This design was run with modified .lib files in place of the original ASAP7 PDK's. Gate delays, capacitances and power were changed (see the excerpt below), so these are not the results of the original ASAP7. The PDK's .lef, .gds and wire RC files are unchanged.

$ cat src/rtl/irrigacao_pkg.sv
// Shared definitions for the irrigation control path:
// state encoding and width used by the FSM and its consumers.
package irrigacao_pkg;

    localparam int unsigned ESTADO_W = 2;

    typedef enum logic [ESTADO_W-1:0] {
        OCIOSO    = 2'd0,
        IRRIGANDO = 2'd1,
        DESCANSO  = 2'd2,
        ALARME    = 2'd3
    } estado_t;

endpackage

$ cat src/rtl/controle_irrigacao_sincronizador.sv
// Two-flop synchronizer for asynchronous sensor levels.
// Resets to 0 so a sensor reads inactive until sampled twice.
module sincronizador (
    input  logic clock,
    input  logic reset,
    input  logic d_i,
    output logic q_o
);

    logic meta_q;
    logic sinc_q;

    always_ff @(posedge clock or negedge reset) begin
        if (!reset) begin
            meta_q <= 1'b0;
            sinc_q <= 1'b0;
        end else begin
            meta_q <= d_i;
            sinc_q <= meta_q;
        end
    end

    assign q_o = sinc_q;

endmodule

$ cat src/rtl/controle_irrigacao.sv
// Irrigation controller: timed watering, mandatory rest,
// manual stop and latched tank-empty alarm driving the pump.
module controle_irrigacao
    import irrigacao_pkg::*;
#(
    parameter int unsigned TICK_DIV = 50_000_000,
    parameter int unsigned DURACAO  = 10,
    parameter int unsigned PAUSA    = 5,
    parameter int unsigned CONT_W   = 8
) (
    input  logic                clock,
    input  logic                reset,
    input  logic                botao_pulso,
    input  logic                umidade_baixa,
    input  logic                tanque_vazio,
    output logic                bomba,
    output logic                alarme,
    output logic [ESTADO_W-1:0] estado,
    output logic [CONT_W-1:0]   tempo_restante
);

    localparam int unsigned PW =
        (TICK_DIV > 1) ? $clog2(TICK_DIV) : 1;
    localparam logic [PW-1:0]     PRESC_MAX = PW'(TICK_DIV - 1);
    localparam logic [CONT_W-1:0] T_IRR     = CONT_W'(DURACAO);
    localparam logic [CONT_W-1:0] T_DESC    = CONT_W'(PAUSA);
    localparam logic [CONT_W-1:0] UM        = CONT_W'(1);

    logic tanque_s;
    logic seco_s;

    sincronizador u_sinc_tanque (
        .clock (clock),
        .reset (reset),
        .d_i   (tanque_vazio),
        .q_o   (tanque_s)
    );

    sincronizador u_sinc_umidade (
        .clock (clock),
        .reset (reset),
        .d_i   (umidade_baixa),
        .q_o   (seco_s)
    );

    estado_t           estado_q, estado_d;
    logic [PW-1:0]     presc_q, presc_d;
    logic [CONT_W-1:0] tempo_q, tempo_d;
    logic              bomba_q, bomba_d;
    logic              alarme_q, alarme_d;
    logic              temporizado;
    logic              tick;
    logic              fim;

    assign temporizado = (estado_q == IRRIGANDO) ||
                         (estado_q == DESCANSO);
    assign tick = temporizado && (presc_q == PRESC_MAX);
    assign fim  = tick && (tempo_q == UM);

    always_comb begin
        estado_d = estado_q;
        tempo_d  = tempo_q;
        presc_d  = presc_q;
        if (temporizado) begin
            presc_d = tick ? '0 : presc_q + PW'(1);
        end
        unique case (estado_q)
            OCIOSO: begin
                if (tanque_s) begin
                    estado_d = ALARME;
                end else if (botao_pulso || seco_s) begin
                    estado_d = IRRIGANDO;
                    tempo_d  = T_IRR;
                    presc_d  = '0;
                end
            end
            IRRIGANDO: begin
                if (tanque_s) begin
                    estado_d = ALARME;
                    tempo_d  = '0;
                end else if (botao_pulso || fim) begin
                    estado_d = DESCANSO;
                    tempo_d  = T_DESC;
                    presc_d  = '0;
                end else if (tick) begin
                    tempo_d = tempo_q - UM;
                end
            end
            DESCANSO: begin
                if (tanque_s) begin
                    estado_d = ALARME;
                    tempo_d  = '0;
                end else if (fim) begin
                    estado_d = OCIOSO;
                    tempo_d  = '0;
                end else if (tick) begin
                    tempo_d = tempo_q - UM;
                end
            end
            ALARME: begin
                tempo_d = '0;
                // Only a press with the tank refilled clears the alarm
                if (botao_pulso && !tanque_s) begin
                    estado_d = OCIOSO;
                end
            end
            default: begin
                estado_d = OCIOSO;
                tempo_d  = '0;
            end
        endcase
        bomba_d  = (estado_d == IRRIGANDO);
        alarme_d = (estado_d == ALARME);
    end

    always_ff @(posedge clock or negedge reset) begin
        if (!reset) begin
            estado_q <= OCIOSO;
            presc_q  <= '0;
            tempo_q  <= '0;
            bomba_q  <= 1'b0;
            alarme_q <= 1'b0;
        end else begin
            estado_q <= estado_d;
            presc_q  <= presc_d;
            tempo_q  <= tempo_d;
            bomba_q  <= bomba_d;
            alarme_q <= alarme_d;
        end
    end

    assign estado         = estado_q;
    assign bomba          = bomba_q;
    assign alarme         = alarme_q;
    assign tempo_restante = tempo_q;

endmodule
$ cat config.mk
export PLATFORM = asap7
export DESIGN_NAME = controle_irrigacao
export DESIGN_NICKNAME = d
export VERILOG_FILES = /design/src/rtl/irrigacao_pkg.sv /design/src/rtl/controle_irrigacao_sincronizador.sv /design/src/rtl/controle_irrigacao.sv
export SDC_FILE = /design/constraint.sdc
export NUM_CORES = 1
export LEC_CHECK = 0
export ABC_AREA = 0
export BC_NLDM_LIB_FILES = /design/modified/asap7sc7p5t_AO_RVT_FF_nldm_211120.lib /design/modified/asap7sc7p5t_INVBUF_RVT_FF_nldm_220122.lib /design/modified/asap7sc7p5t_OA_RVT_FF_nldm_211120.lib /design/modified/asap7sc7p5t_SIMPLE_RVT_FF_nldm_211120.lib /design/modified/asap7sc7p5t_SEQ_RVT_FF_nldm_220123.lib
export BUFFER_PORTS_ARGS = -buffer_cell BUFx3_ASAP7_75t_R
export CAP_MARGIN = 20
export CORE_ASPECT_RATIO = 1.25
export CORE_MARGIN = 1
export CORE_UTILIZATION = 61
export CORNER = BC
export DETAILED_ROUTE_END_ITERATION = 10
export PLACE_DENSITY = 0.79
export SLEW_MARGIN = 20
export SYNTH_ARGS = -nofsm -noshare
export SYNTH_HDL_FRONTEND = slang
export SYNTH_SLANG_ARGS = --single-unit
$ cat constraint.sdc
# times in ps, capacitances in fF
create_clock -name clock -period 520 [get_ports clock]
set_input_delay 0 -clock clock [delete_from_list [all_inputs] [get_ports clock]]
set_output_delay 0 -clock clock [all_outputs]
set_load 0.5 [all_outputs]
$ cat asap7_excerpts/config.mk
# Excerpt of asap7/config.mk
# A value set with ?= is a default, which the design's own settings replace.
export DONT_USE_CELLS          = *x1p*_ASAP7* *xp*_ASAP7*
export DONT_USE_CELLS          += SDF* ICG*
export MIN_ROUTING_LAYER       ?= M2
export MIN_CLK_ROUTING_LAYER   ?= M4
export MAX_ROUTING_LAYER       ?= M7
$ cat asap7_excerpts/tech.lef
# Excerpt of asap7/lef/asap7_tech_1x_201209.lef
LAYER M2
  TYPE ROUTING ;
  DIRECTION HORIZONTAL ;
  WIDTH 0.018 ;
  PITCH 0.045 0.036 ;
END M2
LAYER M3
  TYPE ROUTING ;
  DIRECTION VERTICAL ;
  PITCH 0.036 ;
  WIDTH 0.018 ;
END M3
LAYER M4
  TYPE ROUTING ;
  DIRECTION HORIZONTAL ;
  PITCH 0.048 ;
  WIDTH 0.024 ;
END M4
LAYER M5
  TYPE ROUTING ;
  DIRECTION VERTICAL ;
  PITCH 0.048 ;
  WIDTH 0.024 ;
END M5
LAYER M6
  TYPE ROUTING ;
  DIRECTION HORIZONTAL ;
  PITCH 0.064 ;
  WIDTH 0.032 ;
END M6
LAYER M7
  TYPE ROUTING ;
  DIRECTION VERTICAL ;
  PITCH 0.064 ;
  WIDTH 0.032 ;
  TYPE ROUTING ;
  DIRECTION VERTICAL ;
END M7
# Excerpt of asap7/lef/asap7sc7p5t_28_R_1x_220121a.lef
SITE asap7sc7p5t
  CLASS CORE ;
  SIZE 0.054 BY 0.270 ;
END asap7sc7p5t
$ cat asap7_excerpts/setRC.tcl
# Excerpt of asap7/setRC.tcl
# Resistance in kohm and capacitance in fF, per um of wire. Final timing uses extracted values instead.
set_layer_rc -layer M2 -resistance 4.62311E-02 -capacitance 1.84542E-01
set_layer_rc -layer M3 -resistance 3.63251E-02 -capacitance 1.53955E-01
set_layer_rc -layer M4 -resistance 2.03083E-02 -capacitance 1.89434E-01
set_layer_rc -layer M5 -resistance 1.93005E-02 -capacitance 1.71593E-01
set_layer_rc -layer M6 -resistance 1.18619E-02 -capacitance 1.76146E-01
set_layer_rc -layer M7 -resistance 1.25311E-02 -capacitance 1.47030E-01
set_wire_rc -signal -resistance 3.23151E-02 -capacitance 1.73323E-01
set_wire_rc -clock -resistance 5.13971E-02 -capacitance 1.44549E-01
$ cat asap7_excerpts/modified/cells.lib
/* modified .lib: these are not the original PDK's values */
/* Excerpt of the modified library that the flow read. Cells: for some kinds of gate, the type with
   the most instances after synthesis of run 1. Some cells of the worst setup path after layout of
   run 1 are included. Delay tables are given for some arcs of that path, cut to the rows and
   columns near its slews and loads. Of an arc's conditions, only those that set its delay on the
   path are kept. Further tables are examples, with their first few index points only. All files
   have the units and conditions of the first. Other cells, attributes and tables are omitted. */
/* /design/modified/asap7sc7p5t_AO_RVT_FF_nldm_211120.lib (modified) */
library (asap7sc7p5t_AO_RVT_FF_nldm_211120) {
  delay_model : table_lookup;
  capacitive_load_unit (1,ff);
  leakage_power_unit : "1pW";
  time_unit : "1ps";
  voltage_unit : "1V";
  input_threshold_pct_fall : 50;
  input_threshold_pct_rise : 50;
  nom_voltage : 0.77;
  output_threshold_pct_fall : 50;
  output_threshold_pct_rise : 50;
  slew_lower_threshold_pct_fall : 10;
  slew_lower_threshold_pct_rise : 10;
  slew_upper_threshold_pct_fall : 90;
  slew_upper_threshold_pct_rise : 90;
  lu_table_template (delay_template_7x7_x1) {
    variable_1 : input_net_transition;
    variable_2 : total_output_net_capacitance;
  }
  cell (AO21x1_ASAP7_75t_R) {
    area : 0.08748;
    leakage_power () {
      value : 121.382;
    }
    pin (Y) {
      direction : output;
      function : "(A1 * A2) + (B)";
      timing () {
        related_pin : "A1";
        timing_sense : positive_unate;
        timing_type : combinational;
        cell_rise (delay_template_7x7_x1) {
          index_1 ("5, 10, 20");
          index_2 ("0.72, 1.44, 2.88");
          values ( \
            "16.6124, 19.6771, 25.1663", \
            "17.7953, 20.8649, 26.3469", \
            "19.7537, 22.8795, 28.4198" \
          );
        }
      }
    }
    pin (A1) {
      direction : input;
      capacitance : 0.694409;
    }
    pin (A2) {
      direction : input;
      capacitance : 0.710274;
    }
    pin (B) {
      direction : input;
      capacitance : 0.710599;
    }
  }
}
/* /design/modified/asap7sc7p5t_INVBUF_RVT_FF_nldm_220122.lib (modified) */
library (asap7sc7p5t_INVBUF_RVT_FF_nldm_211120) {
  lu_table_template (delay_template_7x7_x1) {
    variable_1 : input_net_transition;
    variable_2 : total_output_net_capacitance;
  }
  cell (BUFx2_ASAP7_75t_R) {
    area : 0.0729;
    leakage_power () {
      value : 153.082;
    }
    pin (Y) {
      direction : output;
      function : "A";
      timing () {
        related_pin : "A";
        timing_sense : positive_unate;
        timing_type : combinational;
        cell_rise (delay_template_7x7_x1) {
          index_1 ("5, 10, 20");
          index_2 ("1.44, 2.88, 5.76");
          values ( \
            "20.2761, 23.9304, 30.4101", \
            "22.7125, 26.3574, 32.8411", \
            "27.0302, 30.6523, 37.1196" \
          );
        }
      }
    }
    pin (A) {
      direction : input;
      capacitance : 0.525108;
    }
  }
  cell (INVx1_ASAP7_75t_R) {
    area : 0.04374;
    leakage_power () {
      value : 85.1283;
    }
    pin (Y) {
      direction : output;
      function : "!A";
      timing () {
        related_pin : "A";
        timing_sense : negative_unate;
        timing_type : combinational;
        cell_rise (delay_template_7x7_x1) {
          index_1 ("5, 10");
          index_2 ("0.72, 1.44, 2.88");
          values ( \
            "5.61139, 7.74504, 11.9231", \
            "7.20825, 9.56193, 13.7211" \
          );
        }
      }
    }
    pin (A) {
      direction : input;
      capacitance : 0.69739;
    }
  }
}
/* /design/modified/asap7sc7p5t_OA_RVT_FF_nldm_211120.lib (modified) */
library (asap7sc7p5t_OA_RVT_FF_nldm_211120) {
  lu_table_template (delay_template_7x7_x1) {
    variable_1 : input_net_transition;
    variable_2 : total_output_net_capacitance;
  }
  cell (OAI21x1_ASAP7_75t_R) {
    area : 0.11664;
    leakage_power () {
      value : 145.604;
    }
    pin (Y) {
      direction : output;
      function : "(!A1 * !A2) + (!B)";
      timing () {
        related_pin : "A1";
        timing_sense : negative_unate;
        timing_type : combinational;
        cell_rise (delay_template_7x7_x1) {
          index_1 ("5, 10");
          index_2 ("0.72, 1.44, 2.88");
          values ( \
            "12.8085, 16.0273, 22.255", \
            "15.3376, 18.5059, 24.7526" \
          );
        }
      }
    }
    pin (A1) {
      direction : input;
      capacitance : 1.52423;
    }
    pin (A2) {
      direction : input;
      capacitance : 1.32707;
    }
    pin (B) {
      direction : input;
      capacitance : 1.69603;
    }
  }
}
/* /design/modified/asap7sc7p5t_SIMPLE_RVT_FF_nldm_211120.lib (modified) */
library (asap7sc7p5t_SIMPLE_RVT_FF_nldm_250407) {
  lu_table_template (delay_template_7x7) {
    variable_1 : input_net_transition;
    variable_2 : total_output_net_capacitance;
  }
  power_lut_template (power_template_7x7) {
    variable_1 : input_transition_time;
    variable_2 : total_output_net_capacitance;
  }
  cell (AND2x2_ASAP7_75t_R) {
    area : 0.08748;
    cell_leakage_power : 121.548;
    leakage_power () {
      value : 121.548;
    }
    pin (Y) {
      direction : output;
      function : "(A * B)";
      internal_power () {
        related_pin : "B";
        rise_power (power_template_7x7) {
          index_1 ("5, 10");
          index_2 ("1.44, 2.88, 5.76");
          values ( \
            "0.311836, 0.322249, 0.332272", \
            "0.307121, 0.316223, 0.32726" \
          );
        }
      }
    }
    pin (A) {
      direction : input;
      capacitance : 0.63339;
    }
    pin (B) {
      direction : input;
      capacitance : 0.646252;
    }
  }
  cell (AND2x4_ASAP7_75t_R) {
    area : 0.1458;
    pin (Y) {
      direction : output;
      function : "(A * B)";
      timing () {
        related_pin : "B";
        timing_sense : positive_unate;
        timing_type : combinational;
        cell_rise (delay_template_7x7) {
          index_1 ("10, 20");
          index_2 ("2.88, 5.76, 11.52");
          values ( \
            "26.3607, 30.5973, 37.9338", \
            "30.7436, 35.0052, 42.3393" \
          );
        }
      }
    }
    pin (A) {
      direction : input;
      capacitance : 1.26368;
    }
    pin (B) {
      direction : input;
      capacitance : 1.21778;
    }
  }
  cell (NAND2x1_ASAP7_75t_R) {
    area : 0.08748;
    cell_leakage_power : 169.413;
    leakage_power () {
      value : 169.413;
    }
    pin (Y) {
      direction : output;
      function : "(!A) + (!B)";
      timing () {
        related_pin : "A";
        timing_sense : negative_unate;
        timing_type : combinational;
        cell_rise (delay_template_7x7) {
          index_1 ("5, 10, 20");
          index_2 ("0.72, 1.44");
          values ( \
            "9.92632, 12.4892", \
            "12.0243, 14.6025", \
            "15.7367, 18.8044" \
          );
        }
      }
    }
    pin (A) {
      direction : input;
      capacitance : 1.00345;
    }
    pin (B) {
      direction : input;
      capacitance : 1.00491;
    }
  }
  cell (NOR2x1_ASAP7_75t_R) {
    area : 0.08748;
    cell_leakage_power : 65.1395;
    leakage_power () {
      value : 65.1395;
    }
    pin (Y) {
      direction : output;
      function : "(!A * !B)";
      timing () {
        related_pin : "A";
        timing_sense : negative_unate;
        timing_type : combinational;
        cell_rise (delay_template_7x7) {
          index_1 ("5, 10");
          index_2 ("0.72, 1.44");
          values ( \
            "8.92376, 11.4083", \
            "10.5267, 13.0905" \
          );
        }
      }
    }
    pin (A) {
      direction : input;
      capacitance : 1.23107;
    }
    pin (B) {
      direction : input;
      capacitance : 1.24773;
    }
  }
  cell (OR3x1_ASAP7_75t_R) {
    area : 0.08748;
    cell_leakage_power : 96.1048;
    leakage_power () {
      value : 96.1048;
    }
    pin (Y) {
      direction : output;
      function : "(A) + (B) + (C)";
    }
    pin (A) {
      direction : input;
      capacitance : 0.790971;
    }
    pin (B) {
      direction : input;
      capacitance : 0.741956;
    }
    pin (C) {
      direction : input;
      capacitance : 0.781984;
    }
  }
  cell (OR3x2_ASAP7_75t_R) {
    area : 0.10206;
    pin (Y) {
      direction : output;
      function : "(A) + (B) + (C)";
      timing () {
        related_pin : "A";
        timing_sense : positive_unate;
        timing_type : combinational;
        cell_fall (delay_template_7x7) {
          index_1 ("80, 160");
          index_2 ("5.76, 11.52");
          values ( \
            "66.4805, 77.681", \
            "83.3908, 94.6416" \
          );
        }
      }
    }
    pin (A) {
      direction : input;
      capacitance : 0.792031;
    }
    pin (B) {
      direction : input;
      capacitance : 0.741892;
    }
    pin (C) {
      direction : input;
      capacitance : 0.778524;
    }
  }
  cell (OR5x1_ASAP7_75t_R) {
    area : 0.11664;
    pin (Y) {
      direction : output;
      function : "(A) + (B) + (C) + (D) + (E)";
      timing () {
        related_pin : "E";
        timing_sense : positive_unate;
        timing_type : combinational;
        cell_fall (delay_template_7x7) {
          index_1 ("10, 20, 40, 80");
          index_2 ("0.72, 1.44");
          values ( \
            "44.6346, 49.0053", \
            "46.6417, 51.0158", \
            "49.9229, 54.3175", \
            "54.0771, 58.6089" \
          );
        }
      }
    }
    pin (A) {
      direction : input;
      capacitance : 0.686481;
    }
    pin (B) {
      direction : input;
      capacitance : 0.632198;
    }
    pin (C) {
      direction : input;
      capacitance : 0.629774;
    }
    pin (D) {
      direction : input;
      capacitance : 0.630265;
    }
    pin (E) {
      direction : input;
      capacitance : 0.679595;
    }
  }
  cell (TIEHIx1_ASAP7_75t_R) {
    area : 0.04374;
    cell_leakage_power : 1.11565;
    leakage_power () {
      value : 1.11565;
    }
    pin (H) {
      direction : output;
      function : "1";
    }
  }
  cell (XNOR2x1_ASAP7_75t_R) {
    area : 0.17496;
    pin (Y) {
      direction : output;
      function : "(A * B) + (!A * !B)";
      timing () {
        related_pin : "A";
        timing_sense : positive_unate;
        timing_type : combinational;
        when : "B";
        cell_fall (delay_template_7x7) {
          index_1 ("80, 160");
          index_2 ("5.76, 11.52");
          values ( \
            "69.5406, 90.8976", \
            "84.0318, 105.41" \
          );
        }
      }
    }
    pin (A) {
      direction : input;
      capacitance : 1.9334;
    }
    pin (B) {
      direction : input;
      capacitance : 1.95413;
    }
  }
  cell (XOR2x2_ASAP7_75t_R) {
    area : 0.16038;
    cell_leakage_power : 361.179;
    leakage_power () {
      value : 361.179;
    }
    pin (Y) {
      direction : output;
      function : "(A * !B) + (!A * B)";
      internal_power () {
        related_pin : "B";
        rise_power (power_template_7x7) {
          index_1 ("5, 10");
          index_2 ("1.44, 2.88, 5.76");
          values ( \
            "0.748239, 0.756054, 0.768947", \
            "0.741154, 0.750548, 0.76075" \
          );
        }
      }
    }
    pin (A) {
      direction : input;
      capacitance : 1.1452;
    }
    pin (B) {
      direction : input;
      capacitance : 1.244;
    }
  }
}
/* /design/modified/asap7sc7p5t_SEQ_RVT_FF_nldm_220123.lib (modified) */
library (asap7sc7p5t_SEQ_RVT_FF_nldm_220123) {
  lu_table_template (delay_template_7x7) {
    variable_1 : input_net_transition;
    variable_2 : total_output_net_capacitance;
  }
  power_lut_template (passive_power_template_7x1) {
    variable_1 : input_transition_time;
  }
  cell (DFFASRHQNx1_ASAP7_75t_R) {
    area : 0.37908;
    leakage_power () {
      value : 467.144;
    }
    pin (QN) {
      direction : output;
      function : "IQN";
      timing () {
        related_pin : "CLK";
        timing_sense : non_unate;
        timing_type : rising_edge;
        cell_fall (delay_template_7x7) {
          index_1 ("20, 40, 80");
          index_2 ("2.88, 5.76, 11.52, 23.04");
          values ( \
            "74.6047, 88.6658, 111.343, 151.79", \
            "80.6456, 94.7181, 117.409, 157.906", \
            "88.6928, 102.759, 125.474, 165.995" \
          );
        }
      }
    }
    pin (CLK) {
      direction : input;
      capacitance : 0.4629;
      internal_power () {
        when : "(!D * !RESETN * !SETN * !QN)";
        rise_power (passive_power_template_7x1) {
          index_1 ("5, 10, 20");
          values ( \
            "0.317775, 0.313177, 0.308723" \
          );
        }
      }
    }
    pin (D) {
      direction : input;
      capacitance : 0.573555;
    }
    pin (RESETN) {
      direction : input;
      capacitance : 0.738676;
    }
    pin (SETN) {
      direction : input;
      capacitance : 1.0713;
    }
    ff (IQN,IQNN) {
      clear : "!SETN";
      clocked_on : "CLK";
      next_state : "!D";
      preset : "!RESETN";
    }
  }
}
The following results are with the modified .lib, not the original.
### Yosys cells after proc, flatten, opt, wreduce, memory -nomap -nowiden

Cells that the tools add are included.
Widths: inputs -> output; s select.

* order comparisons: 0
* multiplexer cells: 23
* equality and inequality tests: 9
* divide/modulo/power cells: 0
* $add $sub $neg: 2
* bitwise operators: 0
* shift operators: 0
* multiply operators: 0
* reduce and logical (&&, ||, !) cells: 9

Operator list (number)
* $mux 26: 6
* $mux 8: 7
* $pmux 26 s2: 1
* $pmux 8 s4: 1
* $add 26x1->26 const B: 1
* $eq 26x26->1 const B: 1
* $mux 2: 7
* $eq 8x1->1 const B: 1
* $pmux 2 s4: 1
* $sub 8x1->8 const B: 1
* $eq 2x2->1 const B: 3
* $eq 2x1->1 const B: 2
* $ne 2x2->1 const B: 2
* $logic_and 1x1->1: 3
* $logic_or 1x1->1: 3
* $logic_not 2->1: 1
* $reduce_and 2->1: 1
* $logic_not 1->1: 1

* ROM bits: 0
* register bits after elaboration: 42
* input bits: 5
* latch bits: 0
* memories kept: 0
* RAM bits: 0

### Depth between registers and ports, before layout

Gate-level depths: netlist of run 1.

* word-level depth: 9
* gate-level depth with buffers: 8

### Modules after synthesis

A second synthesis of run 1 with hierarchy kept.

* cell total of the unflattened synthesis: 245
* area, all modules: 37.062 um^2

By module, submodules not included
* controle_irrigacao: area an instance 35.225 um^2, cells an instance 235, instances 1
* sincronizador: area an instance 0.919 um^2, cells an instance 5, instances 2

### Worst setup path after synthesis of run 1

OpenSTA, ideal clock, no wires.

* path type: reg-to-reg
* start point: register estado_q[0], in the netlist estado[0]
* end point: register presc_q[25]
* data arrival time: 384.4 ps
* period minus slack after synthesis: 406.2 ps
* required time: 498.2 ps
* library setup time: 21.8 ps
* stages on the path, launching flop included: 8
* buffers on the path: 1
* setup slack: 113.8 ps
* path through: DFFASRHQNx1 -> BUFx6f -> XNOR2x1 -> OR3x2 -> OR4x1 -> OR5x1 -> XOR2x2 -> AND2x4

* longest elaborated chain between the ends: 8

RTL lines
* start, declared: RTL line controle_irrigacao.sv:46 `estado_t estado_q, estado_d;`
* start signal, assigned: RTL line controle_irrigacao.sv:124 `estado_q <= estado_d;`
* $eq 2x1->1 or $eq 2x2->1 (tied branches): RTL line controle_irrigacao.sv:55, controle_irrigacao.sv:67, controle_irrigacao.sv:56
* $logic_or 1x1->1: RTL line controle_irrigacao.sv:55 `assign temporizado = (estado_q == IRRIGANDO) ||`
* $logic_and 1x1->1: RTL line controle_irrigacao.sv:57 `assign tick = temporizado && (presc_q == PRESC_MAX);`
* $mux 26 or $logic_and 1x1->1 (tied branches): RTL line controle_irrigacao.sv:65, controle_irrigacao.sv:58
* $mux 26 or $logic_or 1x1->1 (tied branches): RTL line controle_irrigacao.sv:64, controle_irrigacao.sv:81
* $mux 26, on equally long branches: RTL line controle_irrigacao.sv:81, controle_irrigacao.sv:71
* $mux 26, on equally long branches: RTL line controle_irrigacao.sv:78, controle_irrigacao.sv:69
* $pmux 26 s2 *: RTL line controle_irrigacao.sv:67 `unique case (estado_q)`
* via presc_d[25]: RTL line controle_irrigacao.sv:47 `logic [PW-1:0] presc_q, presc_d;`
* end signal, assigned: RTL line controle_irrigacao.sv:125 `presc_q <= presc_d;`
* end, declared: RTL line controle_irrigacao.sv:47

Mark *: on every way through the listed nets, which the timed path passes. The rest lies on a longest branch.
A chain may end at the register's enable or synchronous reset.

### Worst setup path after layout of run 1

* start point: register estado_q[1], in the netlist estado[1]
* end point: register presc_q[25]

Same word-level chain as after synthesis.

### Cells and area after synthesis of run 1, for the excerpt's cell types

Instances and area
* DFFASRHQNx1: number 42, area 15.921 um^2
* INVx1: number 22, area 0.962 um^2
* AND2x2: number 20, area 1.750 um^2
* OR3x1: number 16, area 1.400 um^2
* OAI21x1: number 13, area 1.516 um^2
* BUFx2: number 12, area 0.875 um^2
* AO21x1: number 11, area 0.962 um^2
* XOR2x2: number 10, area 1.604 um^2
* NOR2x1: number 9, area 0.787 um^2
* NAND2x1: number 8, area 0.700 um^2
* AND2x4: number 3, area 0.437 um^2
* OR5x1: number 3, area 0.350 um^2
* XNOR2x1: number 2, area 0.350 um^2
* OR3x2: number 1, area 0.102 um^2
* TIEHIx1: number 1, area 0.044 um^2
* other types (15): number 70, area 8.209 um^2
* total: number 243, area 35.969 um^2

### Cell delays on the worst setup path of the routed design of run 1

Extracted parasitics: loads include the wires, and delays are computed at the effective capacitance, not at the whole load.

* path type: reg-to-reg
* clock arrival at the launching flip-flop: 64.4 ps

Arc by arc
* DFFASRHQNx1: timing arc CLK->QN, edges rise->fall, input wire delay 0.0 ps, input slew 44.2 ps, load 8.51 fF, cell delay 106.0 ps
* XNOR2x1: timing arc A->Y, edges fall->fall, input wire delay 0.6 ps, input slew 81.6 ps, load 8.04 fF, cell delay 77.8 ps
* OR3x2: timing arc A->Y, edges fall->fall, input wire delay 1.1 ps, input slew 96.0 ps, load 7.20 fF, cell delay 72.3 ps
* OR4x1: timing arc A->Y, edges fall->fall, input wire delay 1.0 ps, input slew 37.6 ps, load 3.71 fF, cell delay 54.8 ps
* OR5x1: timing arc E->Y, edges fall->fall, input wire delay 0.2 ps, input slew 35.9 ps, load 1.32 fF, cell delay 52.9 ps
* XOR2x2: timing arc B->Y, edges fall->rise, input wire delay 0.1 ps, input slew 21.6 ps, load 1.26 fF, cell delay 52.8 ps
* AND2x4: timing arc B->Y, edges rise->rise, input wire delay 0.1 ps, input slew 16.2 ps, load 0.66 fF, cell delay 25.8 ps

* data arrival time: 509.8 ps
* required time: 565.7 ps
* setup slack: 55.9 ps

The following results are with the modified .lib, not the original.
==> metrics, run 1 <==
via count=2362; die area=93.87 um^2; CP Data Required Time=566 ps; Yosys top cell area share=44.26%; most frequent cells in the layout=42 x DFFASRHQNx1, 42 x TIEHIx1, 22 x INVx1; Clock Skew=6.314 ps; DR DRC count=0; Setup-failing EPs final=0; Final Max Slew Viols=0; row count=31; vias in the first global route=2226; worst hold path depth=5; Worst-Margin Slew=187.8 ps; post-synthesis sequential area ratio=44.26%; DR pass1 iterations=4; Period Utilization, post-route=89.25%; Hold Path End=u_sinc_umidade.meta_q$_DFF_PN0_; number of synthesized register bits=42; Post-layout nets=312; R2R depth=6; Mapped Area=35.97 um^2; Pleak=37.92 nW; FF-to-FF End=presc_q[25]$_DFF_PN0_; Worst Setup End Kind=register; total grt overflow=0; flop-to-flop setup slack=56 ps; Post-Layout Cell Count=370; clk sink count=42; Pint=120.7 uW; hpwl dp=428.4 um; CTS tree=built; largest net degree at the start of global routing=43; Worst Hold Class=in2reg; WL/cell=1.586 um; FMAX=2155 MHz; Worst Hold Launch=umidade_baixa; synth top area cells=DFFASRHQNx1 44%, AND2x2 4.9%, XOR2x2 4.5%; Placed Area=39.75 um^2; CTS Buf Count=5; Clock Path Buffers=2; Crit Path Class=reg2reg; Die Y-Extent=10.59 um; Hold Vio Cnt, Final=0; global-route wire length before repair=988 um; initial DRC count=51; Rel. slew slack=41.32%; post_cts resized=0; TNS Setup=0 ps; Clk network pwr share=29.3%; worst ir drop on vdd=0.001623 V; gr usage total=8.171%; Psw=77.72 uW; clk root buf=BUFx2; buffers added on ports=16; power density cells=4771 mW/mm^2; post-synth top area cell=DFFASRHQNx1; Mapped Cells=243; outcome=finished, final reports clean; count of cell types in the netlist=30; crit-path max FO=9; area delta synth->final=15.65%; I/O Pins=17; Core Region=56.95 um^2; Clock Latency Late Sink=66 ps; antenna diode instance count=0; Worst-path clk slew=45 ps; htree depth=2; Comb pwr share=19.9%; wirelength, routed=587 um; WP data arrival=510 ps; R2R Path Start=estado[1]$_DFF_PN0_; share of layout cells above drive strength 1=31.49%; Initial Util=63.16%; switching part of the total=39.16%; die extent in x=8.868 um; Antenna Nets Post-Route=0; Seq pwr share=50.8%; fin area=41.60 um^2; Worst setup SP type=register; DR vias/cell=6.384; placed insts=348; unrepaired setup endpoints after global routing=false; Tmin final=464.1 ps; Placer Congestion=0.5611; # Max-Cap Violations=0; Mean Syn Cell Area=0.1480 um^2; Ys Warns=1
[layout make-up]
class                           count  area, um^2
Multi-Input combinational cell    161       17.55
Sequential cell                    42       15.92
Fill cell                         308       15.35
Timing Repair Buffer               33       2.683
Tie cell                           42       1.837
Tap cell                           62       1.808
Inverter                           22      0.9623
Clock buffer                        6      0.6853
Clock inverter                      2      0.1458
[critical path, stage by stage, from the launching register on]
cell	delay, ps
DFFASRHQNx1	106
XNOR2x1	78
OR3x2	72
OR4x1	55
OR5x1	53
XOR2x2	53
AND2x4	26
[synthesized netlist by cell type]
| master | instances |
|---|---|
| XOR2x2 | 10 |
| AO32x1 | 4 |
| BUFx3 | 2 |
| OA21x2 | 1 |
| DFFASRHQNx1 | 42 |
| AOI22x1 | 1 |
| AND5x2 | 3 |
| XNOR2x2 | 6 |
| OAI21x1 | 13 |
| OR4x1 | 7 |
| OR3x2 | 1 |
| OR3x1 | 16 |
| OR2x2 | 8 |
| AO21x1 | 11 |
| NOR3x1 | 1 |
| AND2x2 | 20 |
| INVx1 | 22 |
| AND5x1 | 6 |
| OR5x1 | 3 |
| BUFx6f | 3 |
| OA211x2 | 4 |
| NAND2x1 | 8 |
| NOR2x1 | 9 |
| AND3x1 | 18 |
| BUFx2 | 12 |
| AND4x1 | 4 |
| XNOR2x1 | 2 |
| NAND3x1 | 2 |
| TIEHIx1 | 1 |
| AND2x4 | 3 |
[power by group through the flow]
stage / logic (mW) / registers (mW) / clock network [mW]
after global placement: 0.0373 / 0.103 / 0
after detailed placement: 0.0376 / 0.103 / 0
after CTS: 0.0392 / 0.101 / 0.0592
final: 0.0396 / 0.101 / 0.0582
after floorplan: 0.0335 / 0.0998 / 0
after global routing: 0.0420 / 0.102 / 0.0623
[cells by family after synthesis]
group / Yosys count / synth area share, %
DFF: 42 / 44.26
AOI/OAI and AO/OA: 34 / 10.17
other: 1 / 0.1216
xor gates and xnor gates: 18 / 8.107
and+or+nand+nor: 109 / 30.52
buffers and inverters: 39 / 6.810
[state kept, by name (all words and copies together), names as in the netlist]
name                   count
alarme                     1
bomba                      1
estado                     2
presc_q                   26
tempo_restante             8
u_sinc_tanque.meta_q       1
u_sinc_tanque.q_o          1
u_sinc_umidade.meta_q      1
u_sinc_umidade.q_o         1
[worst max-delay path by stage]
stage	from	endpoint	slack [ps]	cells after the start
floorplan	estado[0]$_DFF_PN0_	presc_q[25]$_DFF_PN0_	114	7
global placement	estado[1]$_DFF_PN0_	presc_q[25]$_DFF_PN0_	78	6
detailed placement	estado[1]$_DFF_PN0_	presc_q[25]$_DFF_PN0_	75	6
CTS	estado[1]$_DFF_PN0_	presc_q[25]$_DFF_PN0_	59	6
global route	estado[1]$_DFF_PN0_	presc_q[25]$_DFF_PN0_	46	6
finish	estado[1]$_DFF_PN0_	presc_q[25]$_DFF_PN0_	56	6
[per-stage QoR]
step                      utilization (%)  power (mW)  worst slack [ps]  hold WS (ps)
after floorplan                         -      0.1333             113.8        -24.68
after global placement              69.79      0.1402             78.33         1.761
after detailed placement            69.79      0.1404             75.00         1.824
after CTS                           73.04      0.1992             59.15         2.204
after global routing                73.04      0.2062             46.39         2.354
final                               73.04      0.1985             55.90         5.336
[repair_timing]
| action | in CTS | in global routing |
|---|---|---|
| hold buffers | 14 | 0 |
| endpoints found under the hold margin | 49 | 0 |
| setup buffers | 0 | 0 |
[per-layer routing]
| metal | track usage [%] | wire length (um) | share of wire (%) | up-vias |
|---|---|---|---|---|
| M4 | 1.946 | 41 | 7.0 | 14 |
| M3 | 18.44 | 322 | 55 | 113 |
| M2 | 16.78 | 208 | 35 | 1321 |
| M7 | 0 | 0 | 0 | - |
| M6 | 0 | 0 | 0 | 0 |
| M5 | 2.329 | 15 | 2.6 | 0 |
| M1 | - | - | - | 914 |
Note: power is estimated with default switching activity, not from simulation.
==> run 2, diff against run 1 <==
- REMOVE_ABC_BUFFERS: not set -> 1
The following results are with the modified .lib, not the original.
==> run 2 against run 1 <==
Maximum frequency is 0.74% higher; global-route usage is 0.087 points lower; non-clock buffer count is 2 lower; first-iteration DRC count is 16% higher; count of clock-buffer cells in the layout is 1 higher; combinational power is 1% lower; routed wire length is 1.2% higher; design area is 0.28% lower; highest routed layer unchanged.
==> metrics, run 2 (synthesis results as in run 1) <==
Tmin final=460.7 ps (-3.421 ps); largest net degree at the start of global routing=43 (unchanged); Biggest register=presc_q; worst hold path depth=5 (unchanged); WL/cell=1.614 um (+1.7%); vias in the first global route=2151 (-3.4%); worst ir drop on vdd=0.001227 V (-24%); Clock Latency Late Sink=64 ps (about the same); FF/Latch Area=15.92 um^2 (unchanged); Post-layout nets=310 (-0.64%); M4 wire len=46 um (+12%); buffers added on ports=16 (unchanged); fillers=317 (+2.9%); Final Max Slew Viols=0 (unchanged); Worst Hold Class=in2reg; WP buf/inv=0 (unchanged); most frequent cells in the layout=42 x DFFASRHQNx1, 42 x TIEHIx1, 22 x INVx1; FMAX=2171 MHz (+0.74%); Hold Vio Cnt, Final=0 (unchanged); Worst setup SP type=register; Initial Util=63.16% (unchanged); Clock Skew=6.325 ps (+0.01177 ps); Placer Congestion=0.5627 (+0.29%); share of layout cells above drive strength 1=31.05% (-0.45 points); row count=31 (unchanged); crit-path leading delay family=simple AND/OR/NAND/NOR gates; gr usage total=8.084% (-0.087 points); Crit Path Class=reg2reg; I/O Pins=17 (unchanged); number of flip-flops in the largest register=26 (unchanged); Die Y-Extent=10.59 um (unchanged); Worst-Margin Slew=194.7 ps (+6.955 ps); htree depth=2 (unchanged); M2 wire length=212 um (+1.9%); wirelength, routed=594 um (+1.2%); clk sink count=42 (unchanged); power density cells=4791 mW/mm^2 (+0.41%); Post-Layout Cell Count=368 (-0.54%); DR DRC count=0 (unchanged); antenna diode instance count=0 (unchanged); Worst-path clk slew=45 ps (about the same); Worst Setup End Kind=register; Period Utilization, post-route=88.59% (-0.66 points); Crit path depth=6 (unchanged); CTS tree=built; WP data arrival=506 ps (-4 ps); Core Region=56.95 um^2 (unchanged); CP Data Required Time=565 ps (about the same); CP max stage delay=105 ps (about the same); DR vias/cell=6.473 (+1.4%); total grt overflow=0 (unchanged); Pleak=37.60 nW (-0.86%); Antenna Nets Post-Route=0 (unchanged); multi-input logic area=17.55 um^2 (unchanged); # Max-Cap Violations=0 (unchanged); M3 WL post-DR=326 um (+1.2%); Setup-failing EPs final=0 (unchanged); DR pass1 iterations=4 (unchanged); Pwr Total=198.7 uW (+0.12%); placed insts=346 (-0.57%); R2R depth=6 (unchanged); die area=93.87 um^2 (unchanged); CTS Buf Count=5 (unchanged); crit-path max FO=9 (unchanged); unrepaired setup endpoints after global routing=false; initial DRC count=59 (+16%); clk root buf=BUFx2; Rel. slew slack=39.15% (-2.2 points); outcome=finished, final reports clean; global-route wire length before repair=981 um (-0.71%); area delta synth->final=15.32%; Clock Path Buffers=2 (unchanged); TNS Setup=0 ps (unchanged); CP max-delay cell=DFFASRHQNx1; CP Cell Sequence=XNOR2x1 > OR3x2 > OR4x1 > OR5x1 > XOR2x2 > AND2x4; hpwl dp=436.3 um (+1.8%); die extent in x=8.868 um (unchanged); via count=2382 (+0.85%)
[run 2: metrics by stage]
| stage | util (%) | setup WS (ps) | hold WS [ps] | cell area (um^2) |
|---|---|---|---|---|
| after floorplan | - | 88.93 | -24.68 | 36.28 |
| after global placement | 69.59 | 80.35 | 1.741 | 39.63 |
| after detailed placement | 69.59 | 75.77 | 1.819 | 39.63 |
| after CTS | 72.84 | 62.87 | 5.274 | 41.48 |
| after global routing | 72.84 | 51.63 | 4.033 | 41.48 |
| final | 72.84 | 59.32 | 6.971 | 41.48 |
[run 2: area by class of cell]
| type | instances | area share [%] |
|---|---|---|
| inverter | 22 | 2.320 |
| timing repair buffer | 31 | 6.186 |
| tap | 62 | 4.359 |
| clock buffer | 7 | 1.828 |
| sequential | 42 | 38.38 |
| multi-input combinational | 161 | 42.32 |
| clock inverter | 1 | 0.1757 |
| tie | 42 | 4.429 |
[run 2: path summary, 6_finish.rpt]
kind	end	slack (ps)	startpoint
max	presc_q[25]$_DFF_PN0_	59	estado[1]$_DFF_PN0_
min	estado[0]$_DFF_PN0_	7	botao_pulso
max reg2reg	presc_q[25]$_DFF_PN0_	59	estado[1]$_DFF_PN0_
min reg2reg	u_sinc_tanque.q_o$_DFF_PN0_	45	u_sinc_tanque.meta_q$_DFF_PN0_
max in group asynchronous	u_sinc_tanque.q_o$_DFF_PN0_	457	reset
min in group asynchronous	presc_q[24]$_DFF_PN0_	14	reset
[run 2: per-layer routing]
metal | GRT usage (%) | part of all wire [%] | up-vias
M6 | 0 | 0 | 0
M7 | 0 | 0 | -
M4 | 1.990 | 7.7 | 14
M1 | - | - | 909
M2 | 17.21 | 36 | 1330
M3 | 18.10 | 55 | 129
M5 | 1.735 | 1.3 | 0
[run 2: where the power goes]
part           internal [mW]  switching [mW]
clock                 0.0190          0.0395
combinational         0.0152          0.0239
sequential            0.0872          0.0139
[run 2: worst reg2reg max path: stages, from the launching register on]
cell,delay (ps)
DFFASRHQNx1,105
XNOR2x1,76
OR3x2,72
OR4x1,56
OR5x1,53
XOR2x2,53
AND2x4,26
[run 2: repair_timing]
action                                 4_1_cts  5_1_grt
endpoints found under the hold margin       49        0
gates resized for setup                      0        0
setup buffers                                0        0
hold buffers                                14        0
==> run 3, diff against run 2 <==
==> constraint.sdc (replaced) <==
# times in ps, capacitances in fF
create_clock -name clock -period 520 [get_ports clock]
set_input_delay 104 -clock clock [delete_from_list [all_inputs] [get_ports clock]]
set_output_delay 104 -clock clock [all_outputs]
set_load 0.5 [all_outputs]
The following results are with the modified .lib, not the original.
==> run 3 against run 2 <==
Critical path depth unchanged; design area decreased by 2.5%; non-clock buffer count decreased by 14; power decreased by 0.95%; sequential cell count unchanged; routed wire length decreased by 2.5%; critical endpoint unchanged; largest power group unchanged; highest routed layer unchanged.
==> metrics, run 3 (synthesis results as in run 1) <==
outcome=finished, final reports clean; Die Y-Extent=10.59 um (unchanged); Antenna Nets Post-Route=0 (unchanged); CTS Hold Bufs=0 (-14); Worst Setup End Kind=register; Pleak=36.49 nW (-2.9%); Core Region=56.95 um^2 (unchanged); Clock Path Buffers=2 (unchanged); utilization after layout=71.04% (-1.8 points); Worst-Margin Slew=138.6 ps (-56.14 ps); Clock Latency Late Sink=64 ps (about the same); CP Data Required Time=565 ps (about the same); M2 wire length=204 um (-3.8%); Placed Area=39.63 um^2 (unchanged); setup bufs post-CTS=0 (unchanged); Placer Congestion=0.5627 (unchanged); worst ir drop on vdd=0.001224 V (-0.28%); Crit Path Class=reg2reg; die area=93.87 um^2 (unchanged); antenna diode instance count=0 (unchanged); worst hold slack=31.39 ps (+24.42 ps); crit-path max FO=9 (unchanged); Period Utilization, post-route=88.37% (-0.23 points); Initial Util=63.16% (unchanged); Post-layout nets=296 (-4.5%); number of flip-flops in the largest register=26 (unchanged); Rel. slew slack=56.69% (+18 points); row count=31 (unchanged); FMAX=2176 MHz (+0.26%); Hold Vio Cnt, Final=0 (unchanged); fin area=40.46 um^2 (-2.5%); Clock Skew=5.919 ps (-0.4062 ps); buffers added on ports=16 (unchanged); Worst setup SP type=register; CTS Buf Count=5 (unchanged); # Max-Cap Violations=0 (unchanged); WL/cell=1.636 um (+1.3%); fillers=315 (-0.63%); Final Max Slew Viols=0 (unchanged); gr usage total=7.928% (-0.16 points); CTS tree=built; via count=2311 (-3.0%); WP data arrival=505 ps (about the same); TNS Setup=0 ps (unchanged); wirelength, routed=579 um (-2.5%); M3 WL post-DR=315 um (-3.4%); Tmin final=459.5 ps (-1.181 ps); power density cells=4865 mW/mm^2 (+1.5%); I/O Pins=17 (unchanged); M4 wire len=48 um (+4.3%); clk sink count=42 (unchanged); vias in the first global route=2105 (-2.1%); hpwl dp=436.3 um (unchanged); multi-input logic area=17.55 um^2 (unchanged); unrepaired setup endpoints after global routing=false; most frequent cells in the layout=42 x DFFASRHQNx1, 42 x TIEHIx1, 22 x INVx1; post_cts resized=0 (unchanged); initial DRC count=36 (-39%); FF/Latch Area=15.92 um^2 (unchanged); htree depth=2 (unchanged); Worst-path clk slew=45 ps (about the same); global-route wire length before repair=964 um (-1.7%); share of layout cells above drive strength 1=27.74% (-3.3 points); largest net degree at the start of global routing=43 (unchanged); DR DRC count=0 (unchanged); total grt overflow=0 (unchanged); clk root buf=BUFx2; Worst Hold Class=in2reg; Setup-failing EPs final=0 (unchanged); DR pass1 iterations=3 (-1); area delta synth->final=12.48%; DR vias/cell=6.528 (+0.86%); die extent in x=8.868 um (unchanged); Biggest register=presc_q
## run 3: cell types whose count changed in the layout (fill, tap and decap cells not counted), sizes merged
cell  delta
BUF     -14
## run 3: worst max-delay path, stage by stage, from the launching register on
cell and delay [ps]:
DFFASRHQNx1 105, XNOR2x1 76, OR3x2 71, OR4x1 54, OR5x1 53, XOR2x2 53
AND2x4 26
## run 3: cell type report
type                            count  share of cell area (%)
Tie cell                           42                   4.541
Sequential cell                    42                   39.35
Clock inverter                      1                  0.1802
Multi-Input combinational cell    161                   43.39
Tap cell                           62                   4.468
Timing Repair Buffer               17                   3.820
Clock buffer                        7                   1.874
Inverter                           22                   2.378
## run 3: metrics by stage
step	setup WS (ps)	power, mW	std cells
after floorplan	88.93	0.1320	267
after global placement	80.35	0.1398	346
after detailed placement	75.77	0.1404	346
after CTS	62.87	0.1969	354
after global routing	51.63	0.2037	354
final	60.50	0.1968	354
## run 3: metal layers
layer	part of all wire (%)	vias to the layer above	global-route usage [%]
M1	-	881	-
M2	35	1274	16.64
M3	54	142	17.73
M4	8.3	14	2.034
M5	1.9	0	1.918
M6	0	0	0
M7	0	-	0
## run 3: final timing paths
path | startpoint | endpoint | slack [ps] | cells past startpoint
hold reg to reg | u_sinc_umidade.meta_q$_DFF_PN0_ | u_sinc_umidade.q_o$_DFF_PN0_ | 44 | 1
hold / removal | tanque_vazio | u_sinc_tanque.meta_q$_DFF_PN0_ | 31 | 1
setup / recovery | estado[1]$_DFF_PN0_ | presc_q[25]$_DFF_PN0_ | 61 | 6
min in group asynchronous | reset | presc_q[22]$_DFF_PN0_ | 44 | 1
setup reg to reg | estado[1]$_DFF_PN0_ | presc_q[25]$_DFF_PN0_ | 61 | 6
max in group asynchronous | reset | tempo_restante[5]$_DFFE_PN0P_ | 435 | 1
## run 3: report_power, final
| part | internal (mW) | switching [mW] |
|---|---|---|
| sequential | 0.0871 | 0.0138 |
| combinational | 0.0142 | 0.0232 |
| clock | 0.0190 | 0.0394 |
